**config.mk**
```make
export PLATFORM = ihp-sg13g2
export DESIGN_NAME = spike_loader_wbm
export DESIGN_NICKNAME = d
export VERILOG_FILES = /design/src/rtl/spike_loader_wbm.sv
export SDC_FILE = /design/constraint.sdc
export NUM_CORES = 1
export LEC_CHECK = 0
export BUFFER_PORTS_ARGS = -buffer_cell sg13g2_buf_2
export CAP_MARGIN = 0
export CORE_UTILIZATION = 55
export CTS_CLUSTER_DIAMETER = 200
export DETAILED_ROUTE_END_ITERATION = 6
export PLACE_DENSITY = 0.89
export SLEW_MARGIN = 5
export SYNTH_ARGS = -nofsm -noshare
export SYNTH_HDL_FRONTEND = slang
export SYNTH_SLANG_ARGS = --single-unit
export TNS_END_PERCENT = 50
```
**constraint.sdc**
```tcl
create_clock -name wb_clk_i -period 1.4 [get_ports wb_clk_i]
set_clock_uncertainty 0.2 [all_clocks]
set_input_delay 0.14 -clock wb_clk_i [delete_from_list [all_inputs] [get_ports wb_clk_i]]
set_output_delay 0.14 -clock wb_clk_i [all_outputs]
set_load 0.05 [all_outputs]
```
**src/rtl/spike_loader_wbm.sv**
```systemverilog
// Wishbone initiator that writes one 256-bit spike vector into a core's axon
// spike memory as NUM_WORDS single-word writes, with per-word ack timeout.
module spike_loader_wbm #(
    parameter logic [31:0] IMEM_BASE_0    = 32'h80000000,
    parameter logic [31:0] IMEM_BASE_1    = 32'h80010000,
    parameter int          NUM_WORDS      = 8,
    parameter int          TIMEOUT_CYCLES = 16
) (
    input  logic         wb_clk_i,
    input  logic         wb_rst_ni,
    input  logic         req_valid_i,
    output logic         req_ready_o,
    input  logic         req_core_i,
    input  logic [255:0] req_spikes_i,
    output logic         wbm_cyc_o,
    output logic         wbm_stb_o,
    output logic         wbm_we_o,
    output logic [3:0]   wbm_sel_o,
    output logic [31:0]  wbm_adr_o,
    output logic [31:0]  wbm_dat_o,
    input  logic         wbm_ack_i,
    output logic [1:0]   core_en_o,
    output logic         busy_o,
    output logic         done_o,
    output logic         err_o
);
    localparam int IW = $clog2(NUM_WORDS);
    localparam int TW = $clog2(TIMEOUT_CYCLES + 1);

    typedef enum logic [2:0] {IDLE, STROBE, GAP, FINISH, ABORT} state_t;

    state_t         state;
    logic [IW-1:0]  idx;
    logic [TW-1:0]  tcnt;
    logic [255:0]   vec;
    logic           core;
    logic [IW-1:0]  nidx;

    assign nidx = idx + IW'(1);

    // Word 0 sits in the top 32 bits of the vector.
    function automatic logic [31:0] word_at(input logic [255:0] v, input logic [IW-1:0] i);
        return v[(NUM_WORDS - 1 - int'(i)) * 32 +: 32];
    endfunction

    function automatic logic [31:0] base_of(input logic c);
        return c ? IMEM_BASE_1 : IMEM_BASE_0;
    endfunction

    always_ff @(posedge wb_clk_i or negedge wb_rst_ni) begin
        if (!wb_rst_ni) begin
            state       <= IDLE;
            idx         <= '0;
            tcnt        <= '0;
            vec         <= '0;
            core        <= 1'b0;
            req_ready_o <= 1'b1;
            wbm_cyc_o   <= 1'b0;
            wbm_stb_o   <= 1'b0;
            wbm_we_o    <= 1'b0;
            wbm_sel_o   <= 4'h0;
            wbm_adr_o   <= 32'h0;
            wbm_dat_o   <= 32'h0;
            core_en_o   <= 2'b00;
            busy_o      <= 1'b0;
            done_o      <= 1'b0;
            err_o       <= 1'b0;
        end else begin
            done_o <= 1'b0;
            err_o  <= 1'b0;
            case (state)
                IDLE: begin
                    if (req_valid_i) begin
                        vec         <= req_spikes_i;
                        core        <= req_core_i;
                        idx         <= '0;
                        tcnt        <= '0;
                        req_ready_o <= 1'b0;
                        busy_o      <= 1'b1;
                        core_en_o   <= req_core_i ? 2'b10 : 2'b01;
                        wbm_cyc_o   <= 1'b1;
                        wbm_stb_o   <= 1'b1;
                        wbm_we_o    <= 1'b1;
                        wbm_sel_o   <= 4'hF;
                        wbm_adr_o   <= base_of(req_core_i);
                        wbm_dat_o   <= word_at(req_spikes_i, '0);
                        state       <= STROBE;
                    end
                end
                STROBE: begin
                    // An ack on the last allowed cycle takes priority over the timeout.
                    if (wbm_ack_i) begin
                        wbm_cyc_o <= 1'b0;
                        wbm_stb_o <= 1'b0;
                        wbm_we_o  <= 1'b0;
                        wbm_sel_o <= 4'h0;
                        if (idx == IW'(NUM_WORDS - 1)) begin
                            done_o <= 1'b1;
                            state  <= FINISH;
                        end else begin
                            state  <= GAP;
                        end
                    end else if (tcnt == TW'(TIMEOUT_CYCLES - 1)) begin
                        wbm_cyc_o <= 1'b0;
                        wbm_stb_o <= 1'b0;
                        wbm_we_o  <= 1'b0;
                        wbm_sel_o <= 4'h0;
                        err_o     <= 1'b1;
                        state     <= ABORT;
                    end else begin
                        tcnt <= tcnt + TW'(1);
                    end
                end
                GAP: begin
                    idx       <= nidx;
                    tcnt      <= '0;
                    wbm_cyc_o <= 1'b1;
                    wbm_stb_o <= 1'b1;
                    wbm_we_o  <= 1'b1;
                    wbm_sel_o <= 4'hF;
                    wbm_adr_o <= base_of(core) + 32'({nidx, 2'b00});
                    wbm_dat_o <= word_at(vec, nidx);
                    state     <= STROBE;
                end
                FINISH, ABORT: begin
                    req_ready_o <= 1'b1;
                    busy_o      <= 1'b0;
                    core_en_o   <= 2'b00;
                    wbm_adr_o   <= 32'h0;
                    wbm_dat_o   <= 32'h0;
                    state       <= IDLE;
                end
                default: state <= IDLE;
            endcase
        end
    end
endmodule

```
==> metrics, run 1 <==
Reg-to-Reg Start state[0]$_DFFE_PN0P_; Num Clock Sinks between 300 and 400; Vias roughly 12000; unrepaired setup endpoints after global routing true; clk slew on worst S/H paths about 30 ps; die area between 0.06 and 0.07 mm^2; cells after synthesis between 1000 and 1500; TritonCTS clock tree done; ys flop type dfrbpq_1; Cell Chain, Critical Path buf_2 > nor2_2 > and2_2 > and2_2 > buf_8 > buf_4 > a221oi_1 > a21oi_1; CTS Buf Count 48; drt first pass iters 5; worst endpoint required time roughly 1400 ps; routed len/inst ~42 um; Final Hold Fails 0; CP max stage cell dfrbpq_1; Sequential Power Share roughly half; final setup vio count 0; Slew HR 83.9%; crit share post-route a little over nine tenths; Placed Cells around 1500; CP max stage delay roughly 180 ps; via density per instance 6.87; share of layout cells above drive strength 1 roughly 27%; All-Layer GR Usage between 10 and 15%; CP Launch Point state[0]$_DFFE_PN0P_; FP Rows 58; PD cells 1060 mW/mm^2; die span in y approximately 260 um; WS Path Type reg2reg; DPL Wire Length just under 50 mm; fin. max-slew vios 0; hold slack between 30 and 40 ps; part of the Yosys area used for sequential elements ~56%; RD Place Congestion 0.609; Worst Path Buf+Inv 3; worst slew pin tran about 400 ps; most common cell after layout, fill and taps aside buf_2; Iter 0 DRT Violations roughly 940; Net Sw Frac 25.6%; Synth top area share 56.4%; clock tree buffer depth 3; Starting Density a little under three fifths; r2r endpoint wbm_dat_o[31]$_DFFE_PN0P_; first-pass GRT wire length about 110 mm; Total Power slightly below 40 mW; Nets around 2100; commonest non-fill, non-tap cells in the layout buf_2, dfrbpq_1, dlygate4sd3_1, mux2_1, buf_1; net switching power ~10 mW; Setup crit end kind flip-flop; leakage power figure between 1000 and 1500 nW; H-tree depth 3; Synth Register Bits ~310; path category of the worst min-delay check in2async; port bufs 310; CTS root buf buf_8; I/O pin cnt about 340; Clk Latency, worst-skew pair 310 ps; Synth cell types 31; area of the core about 0.049 mm^2; Antenna Violating Nets Remaining 0; CP Max Fanout 8; maximum number of pins on one net before global-route repair 9; DRC viols 0; max-fanout violation count 0; Clock Power Share 18.6%; Syn-to-layout area delta 36.3%; Netlist Area Pre-Place about 0.027 mm^2; Synth area leaders dfrbpq_1, mux2_1, mux4_1; Non-Filler Instances 1799; Fillers approximately 1600; worst vdd ir between 10 and 15 mV; family with the most delay on the worst path simple AND/OR/NAND/NOR gates; Avg Cell Area, Syn 26.0 um^2; outcome completed; Logic pwr share between 30 and 40%; min Tclk post-route ~1400 ps; Critical Path Sink wbm_dat_o[31]$_DFFE_PN0P_; global route total overflow 0; die width roughly 260 um; diode count 0; Worst Path Arrival roughly 1400 ps; vias in the first global route ~13000; initial antenna violation count 0; MaxCap Viol Count 0; worst reg2reg path depth 8; Peak Freq approximately 0.72 GHz; internal cell power around 29 mW; largest area contributor in the netlist dfrbpq_1; reg2reg setup slack approximately 16 ps; WP depth 8; YS warnings 1; tapcell count 0; cell repeated most along the worst path and2_2; DRT Wirelength 75.8 mm; CP Launch Type flip-flop
[how the worst min path moves through the flow]
stage / slack, ps / endpoint / cells past startpoint / start
after floorplan: 20 / core_en_o[0]$_DFFE_PN0P_ / 1 / req_core_i
after global placement: 70 / core_en_o[0]$_DFFE_PN0P_ / 2 / core_en_o[0]$_DFFE_PN0P_
after CTS: 20 / vec[127]$_DFFE_PN0P_ / 2 / wb_rst_ni
after global routing: 20 / vec[127]$_DFFE_PN0P_ / 2 / wb_rst_ni
after detailed placement: 90 / wbm_dat_o[21]$_DFFE_PN0P_ / 2 / wbm_dat_o[21]$_DFFE_PN0P_
final: 30 / vec[124]$_DFFE_PN0P_ / 2 / wb_rst_ni
[cells by family (layout without fill, tap and decap cells)]
| kind of cell | count (synthesis) | count (layout) | share of synthesized area (%) |
|---|---|---|---|
| muxes | 320 | 320 | 26.1 |
| AOI/OAI and AO/OA | 160 | 160 | 5.96 |
| xor gates and xnor gates | 3 | 3 | 0.161 |
| and+or+nand+nor | 99 | 99 | 3.06 |
| buffers and inverters | 146 | 878 | 8.27 |
| DFF | 312 | 312 | 56.4 |
| other | 1 | 27 | 0.0268 |
[layout make-up]
class | count | area [um^2] | share of cell area (%)
tie | 27 | 196 | 0.530
sequential | 312 | 15300 | 41.4
timing repair buffer | 797 | 9670 | 26.2
inverter | 32 | 176 | 0.476
multi-input combinational | 582 | 9590 | 26.0
clock buffer | 49 | 2030 | 5.49
[sequential cells by signal, indices dropped and copies added, names as in the netlist]
name         flops
vec            256
idx              3
wbm_sel_o        1
busy_o           1
wbm_dat_o       32
done_o           1
core_en_o        2
tcnt             5
core             1
err_o            1
req_ready_o      1
state            3
wbm_adr_o        5
[metrics by stage]
stage          util [%]  setup TNS [ps]  cell area [um^2]  worst slack [ps]
3_5_place_dp       62.7            -713             30400             -45.1
5_1_grt            76.2           -47.7             36900             -8.96
2_1_floorplan         -               0             27300               160
6_report           76.2               0             36900              15.8
3_3_place_gp       62.7               0             30400              5.05
4_1_cts            75.6           -13.2             36700             -13.2
[power groups by stage]
stage               Combinational [mW]  Sequential, mW  Clock [mW]
finish                            11.9            20.0        7.26
global route                      12.6            20.3        7.55
CTS                               11.4            19.8        7.14
detailed placement                10.9            19.8           0
global placement                  10.6            19.7           0
floorplan                         7.70            20.0           0
[metal layers]
layer,up-vias,global-route usage (%),routed length (um)
Metal1,5578,-,-
Metal2,6045,38.3,39200
Metal3,716,20.2,29400
Metal4,12,2.96,7120
Metal5,-,0,65
[Yosys cell counts, types with 3 or more instances]
cell      number
or2_1          3
nand3_1        5
mux2_1       256
a221oi_1      25
nor2_1        20
o21ai_1       52
buf_1         43
nand2b_1      33
nand2_1       25
nor3_1         4
buf_4          9
mux4_1        64
buf_8         18
buf_16        22
buf_2         22
a21o_1         7
a21oi_1       75
inv_1         31
dfrbpq_1     312
[timing repair]
action,in CTS,in global routing
setup endpoints to repair,34,114
resized for setup,9,38
setup buffers,0,9
hold buffers,259,0
pin swaps,1,8
hold endpoints to repair,270,0
Power figures use the tool's default switching activity.
==> inputs of run 2 (changes only) <==
CELL_PAD_IN_SITES_DETAIL_PLACEMENT = 0   (was default)
CELL_PAD_IN_SITES_GLOBAL_PLACEMENT = 2   (was default)
CORE_UTILIZATION = 40   (was 55)
PLACE_DENSITY = 0.88   (was 0.89)
==> run 2 against run 1 <==
  * Register-to-register slack gained 30 ps
  * Cell area decreased by 0.19%
  * Routed wire length fell by 12%
  * Final cell count shrank 0.89%
  * Critical path depth is the same
  * Clock-buffer cell count stayed put
  * Die area rose by 32%
  * Non-clock buffer count decreased by 16
  * First-iteration DRC count down 24%
  * Global-route usage fell by 5.1 points
  * Largest power group unchanged
  * Highest routed layer unchanged
==> metrics, run 2 (same netlist as run 1, synthesis figures left out) <==
outcome completed; die width approximately 300 um; hold slack ~90 ps; crit share post-route between 90 and 100%; Clock Power Share between 10% and 20%; vias in the first global route between 10000 and 15000; max-fanout violation count 0; Clk Latency, worst-skew pair 310 ps; internal cell power 29.1 mW; Starting Density 40.6%; DPL Wire Length roughly 50 mm; CP Max Fanout 8; Syn-to-layout area delta 36.1%; family with the most delay on the worst path buffers and inverters; TritonCTS clock tree done; DRC viols 0; share of layout cells above drive strength 1 between 20% and 30%; CP Launch Type primary input; area of the core 0.0667 mm^2; Peak Freq ~0.74 GHz; most common cell after layout, fill and taps aside buf_2; routed len/inst approximately 37 um; CP max stage cell dlygate4sd3_1; DRT Wirelength 66.7 mm; Logic pwr share roughly 30%; MaxCap Viol Count 0; fin worst setup slack 46.2 ps; Worst Path Buf+Inv 5; Slew HR about nine tenths; min Tclk post-route 1350 ps; worst vdd ir approximately 15 mV; drt first pass iters 5; I/O pin cnt around 340; leakage power figure between 2000 and 2500 nW; commonest non-fill, non-tap cells in the layout buf_2, dfrbpq_1, dlygate4sd3_1, mux2_1, buf_1; unrepaired setup endpoints after global routing true; port bufs 310; reg2reg setup slack between 40 and 50 ps; CTS Buf Count between 40 and 50; RD Place Congestion 0.604; Largest regs vec x256, wbm_dat_o x32; die area slightly below 0.09 mm^2; cell repeated most along the worst path buf_2; Nets 2045; Largest Register vec; dpl ws -93.0 ps; Antenna Violating Nets Remaining 0; worst endpoint required time 1390 ps; WS Path Type in2reg; Total Power approximately 38 mW; diode count 0; path category of the worst min-delay check reg2reg; die span in y approximately 300 um; Worst Path Arrival approximately 1300 ps; Final Hold Fails 0; net switching power 9.31 mW; Fillers ~3200; FP Rows between 60 and 70; Cell Chain, Critical Path buf_2 > dlygate4sd3_1 > nand2b_2 > or2_1 > buf_8 > buf_4 > buf_2 > mux2_1; PD cells between 1000 and 1500 mW/mm^2; first-pass GRT wire length about 97 mm; Final TNS setup 0 ps; global route total overflow 0; CP max stage delay 380 ps; Largest register FFs 256; fin. max-slew vios 0; final setup vio count 0; Vias 10900; maximum number of pins on one net before global-route repair 9; Net Sw Frac between 20% and 30%; Setup crit end kind flip-flop; via density per instance approximately 6; clock tree buffer depth 3; tapcell count 0; initial antenna violation count 0; Iter 0 DRT Violations just over 700; worst slew pin tran between 200 and 250 ps; end-of-flow core utilization 55.2%; All-Layer GR Usage 9.76%; Sequential Power Share a little over 50%; CTS root buf buf_8; H-tree depth 3; clk slew on worst S/H paths approximately 30 ps; Num Clock Sinks about 310
[run 2: changes by cell type in the layout (fill, tap and decap cells not counted), sizes merged]
cell | previous run | this run
buf | 587 | 570
dlygate4sd3 | 259 | 260
[run 2: power groups by stage]
stage                     Combinational (mW)  Clock [mW]  Sequential [mW]
after floorplan                         7.70           0             20.0
after global placement                  10.9           0             19.6
after detailed placement                11.0           0             19.7
after CTS                               11.5        7.22             19.6
after global routing                    12.4        7.54             20.0
final                                   11.6        7.18             19.6
[run 2: layer usage]
metal / vias up / global-route usage, % / wire, um
Metal5: - / 0 / 18
Metal4: 4 / 0.379 / 1770
Metal3: 189 / 14.9 / 28500
Metal2: 5127 / 24.8 / 36400
Metal1: 5552 / - / -
[run 2: cell type report]
class | count | area [um^2] | share of cell area, %
Inverter | 32 | 176 | 0.477
Timing Repair Buffer | 781 | 9590 | 26.0
Multi-Input combinational cell | 582 | 9590 | 26.0
Tie cell | 27 | 196 | 0.531
Sequential cell | 312 | 15300 | 41.5
Clock buffer | 49 | 2030 | 5.50
[run 2: final timing paths]
kind                                           start                         to  cells after the start
max                                      req_valid_i       vec[178]$_DFFE_PN0P_                      8
min                        wbm_dat_o[17]$_DFFE_PN0P_  wbm_dat_o[17]$_DFFE_PN0P_                      2
max reg2reg                       idx[1]$_DFFE_PN0P_  wbm_dat_o[26]$_DFFE_PN0P_                      6
min reg2reg                wbm_dat_o[17]$_DFFE_PN0P_  wbm_dat_o[17]$_DFFE_PN0P_                      2
max in group asynchronous                  wb_rst_ni       vec[165]$_DFFE_PN0P_                      5
min in group asynchronous                  wb_rst_ni        vec[46]$_DFFE_PN0P_                      2
[run 2: timing repair]
item                       4_1_cts  5_1_grt
pin swaps                        0        6
hold buffers                   260        0
setup buffers                    0        1
gates resized for setup          5       37
hold endpoints to repair       271        0
setup endpoints to repair       26      142
[run 2: stage by stage]
step	std cells	cell area, um^2
after detailed placement	1473	30400
after global placement	1472	30400
after global routing	1783	36900
after CTS	1782	36700
after floorplan	1067	27300
final	1783	36900
[run 2: worst register-to-register path: stages, from the launching register on]
cell,delay (ps)
dfrbpq_1,210
buf_4,170
buf_8,120
buf_1,100
mux4_1,170
a221oi_1,180
a21oi_1,60
==> inputs of run 3 (changes only) <==
ABC_AREA = 1   (was default)
CORE_UTILIZATION = 37   (was 40)
PLACE_DENSITY = 0.89   (was 0.88)
==> run 3 against run 2 <==
  * Routed wire length up 9.9%
  * Sequential cell count unchanged
  * Critical path type is now reg2reg
  * Non-clock buffer count up 51
  * Fmax down 1.8%
  * Largest cell class unchanged
  * Via count up 18%
==> metrics, run 3 <==
fin. max-slew vios 0; worst vdd ir approximately 18 mV; Net Sw Frac a little over a quarter; MaxCap Viol Count 0; Avg Cell Area, Syn 18.5 um^2; DRC viols 0; unrepaired setup endpoints after global routing true; cells after synthesis ~1500; initial antenna violation count 0; Synth area leaders dfrbpq_1, mux2_1, nand2_1; maximum number of pins on one net before global-route repair 9; CP Launch Point idx[0]$_DFFE_PN0P_; port bufs between 300 and 400; Synth Register Bits about 310; global route total overflow 0; Antenna Violating Nets Remaining 0; fin worst setup slack ~22 ps; Sequential Power Share about half; Placed Cells approximately 1900; drt first pass iters 4; end-of-flow core utilization 54.3%; die width a little over 300 um; Fillers about 3700; internal cell power roughly 28 mW; xor/xnor share of the synthesized area 0.0542%; CP Max Fanout 8; commonest non-fill, non-tap cells in the layout buf_2, dfrbpq_1, dlygate4sd3_1, mux2_1, nand2_1; hold slack ~87 ps; top cells by count, synth dfrbpq_1, mux2_1, nand2_1; Reg-to-Reg Start idx[0]$_DFFE_PN0P_; worst reg2reg path depth 9; Vias 12800; Worst Path Arrival between 1000 and 1500 ps; r2r endpoint wbm_dat_o[30]$_DFFE_PN0P_; Final Hold Fails 0; final instance area about 0.039 mm^2; Final TNS setup 0 ps; area of the multi-input gates roughly 0.01 mm^2; clock tree buffer depth 3; die span in y ~300 um; Num Clock Sinks roughly 310; Starting Density 37.7%; TritonCTS clock tree done; share of layout cells above drive strength 1 between 20 and 30%; Iter 0 DRT Violations 715; Compound-Gate Fraction of Synth Area 8.46%; YS warnings 1; WS Path Type reg2reg; Syn-to-layout area delta 44.0%; Register Area approximately 0.015 mm^2; diode count 0; count leader, synth dfrbpq_1; H-tree depth 3; Largest register FFs around 260; DPL Wire Length 55.7 mm; vias in the first global route approximately 14000; I/O pin cnt roughly 340; largest area contributor in the netlist dfrbpq_1; leakage power figure around 2400 nW; FP Rows 70; min Tclk post-route around 1400 ps; routed len/inst around 33 um; Logic pwr share a little under a third; main combinational cell family by area after synthesis simple AND/OR/NAND/NOR gates; part of the Yosys area used for sequential elements 57.1%; worst slew pin tran roughly 240 ps; Critical Path Sink wbm_dat_o[30]$_DFFE_PN0P_; CTS root buf buf_8; CTS Buf Count 48; via density per instance about 5.7; Slew HR between 90 and 100%; area of the core around 0.07 mm^2; clk slew on worst S/H paths around 30 ps; crit share post-route between 90% and 100%; tapcell count 0; final setup vio count 0; PD cells slightly above 1000 mW/mm^2; Clock Power Share between 10% and 20%; first-pass GRT wire length approximately 110 mm; Placement Cell Area approximately 0.032 mm^2; net switching power ~11 mW; worst endpoint required time around 1400 ps; outcome completed; RD Place Congestion between 0.5 and 0.6; Largest Register vec; Total Power between 30 and 40 mW; All-Layer GR Usage roughly 10%; Non-Filler Instances 2237; Clk Latency, worst-skew pair approximately 320 ps; Synth cell types 27; Nets approximately 2500; DRT Wirelength between 70 and 80 mm; CP Launch Type flip-flop; Largest regs vec x256, wbm_dat_o x32; die area about 0.092 mm^2; mux cell area share after synthesis roughly an eighth; dpl ws -89.8 ps; path category of the worst min-delay check reg2reg; Netlist Area Pre-Place about 0.027 mm^2; ys flop type dfrbpq_1; simple-gate area share of the yosys netlist between 10% and 20%; Peak Freq between 0.7 and 0.8 GHz; most common cell after layout, fill and taps aside buf_2; Synth top area share between 50 and 60%; reg2reg setup slack ~22 ps; Setup crit end kind flip-flop; max-fanout violation count 0
run 3: kinds of logic (layout without fill, tap and decap cells):
logic type	count (synthesis)	in the layout
flip-flops	312	312
AO/OA/AOI/OAI	234	234
other	1	27
XOR/XNOR	1	1
multiplexers	189	189
AND/OR/NAND/NOR	497	497
buffers and inverters	216	977
run 3: how the worst min path moves through the flow:
stage               cells after the start             endpoint  slack, ps                start
floorplan                               1      err_o$_DFF_PN0_         -1            wbm_ack_i
global placement                        2  tcnt[4]$_DFFE_PN0P_         70  tcnt[4]$_DFFE_PN0P_
CTS                                     2  tcnt[4]$_DFFE_PN0P_         80  tcnt[4]$_DFFE_PN0P_
finish                                  2  vec[22]$_DFFE_PN0P_         90  vec[22]$_DFFE_PN0P_
detailed placement                      2  tcnt[4]$_DFFE_PN0P_         80  tcnt[4]$_DFFE_PN0P_
global route                            2  tcnt[4]$_DFFE_PN0P_        100  tcnt[4]$_DFFE_PN0P_
run 3: cell type report:
type	count	share of cell area (%)
inverter	96	1.43
multi-input combinational	921	25.7
clock buffer	49	5.25
tie	27	0.508
sequential	312	39.6
timing repair buffer	832	27.5
run 3: worst max-delay path, cell delays in order (launching register included):
cell	delay, ps
dfrbpq_2	230
nand2_2	90
buf_1	90
nand2_2	50
nand3_1	160
buf_2	170
buf_2	100
nor2_2	60
nor2_1	50
a21oi_2	60
run 3: routing by layer:
layer,GRT usage (%),routed length (um),vias to the layer above
Metal5,0,55,-
Metal4,0.653,2580,6
Metal1,-,-,6602
Metal3,16.5,33000,246
Metal2,24.2,37600,5956
run 3: repair_timing:
item / 4_1_cts / 5_1_grt
gates cloned: 0 / 0
setup buffers: 5 / 15
hold endpoints to repair: 303 / 0
hold buffers: 260 / 0
setup endpoints to repair: 32 / 57
gates resized for setup: 18 / 86
pin swaps: 4 / 21
run 3: power groups by stage:
stage	Sequential, mW	Combinational [mW]	Clock, mW
finish	19.5	12.4	7.19
global route	19.8	13.5	7.59
CTS	19.4	12.0	7.26
detailed placement	19.5	11.4	0
global placement	19.4	11.2	0
floorplan	19.8	6.62	0
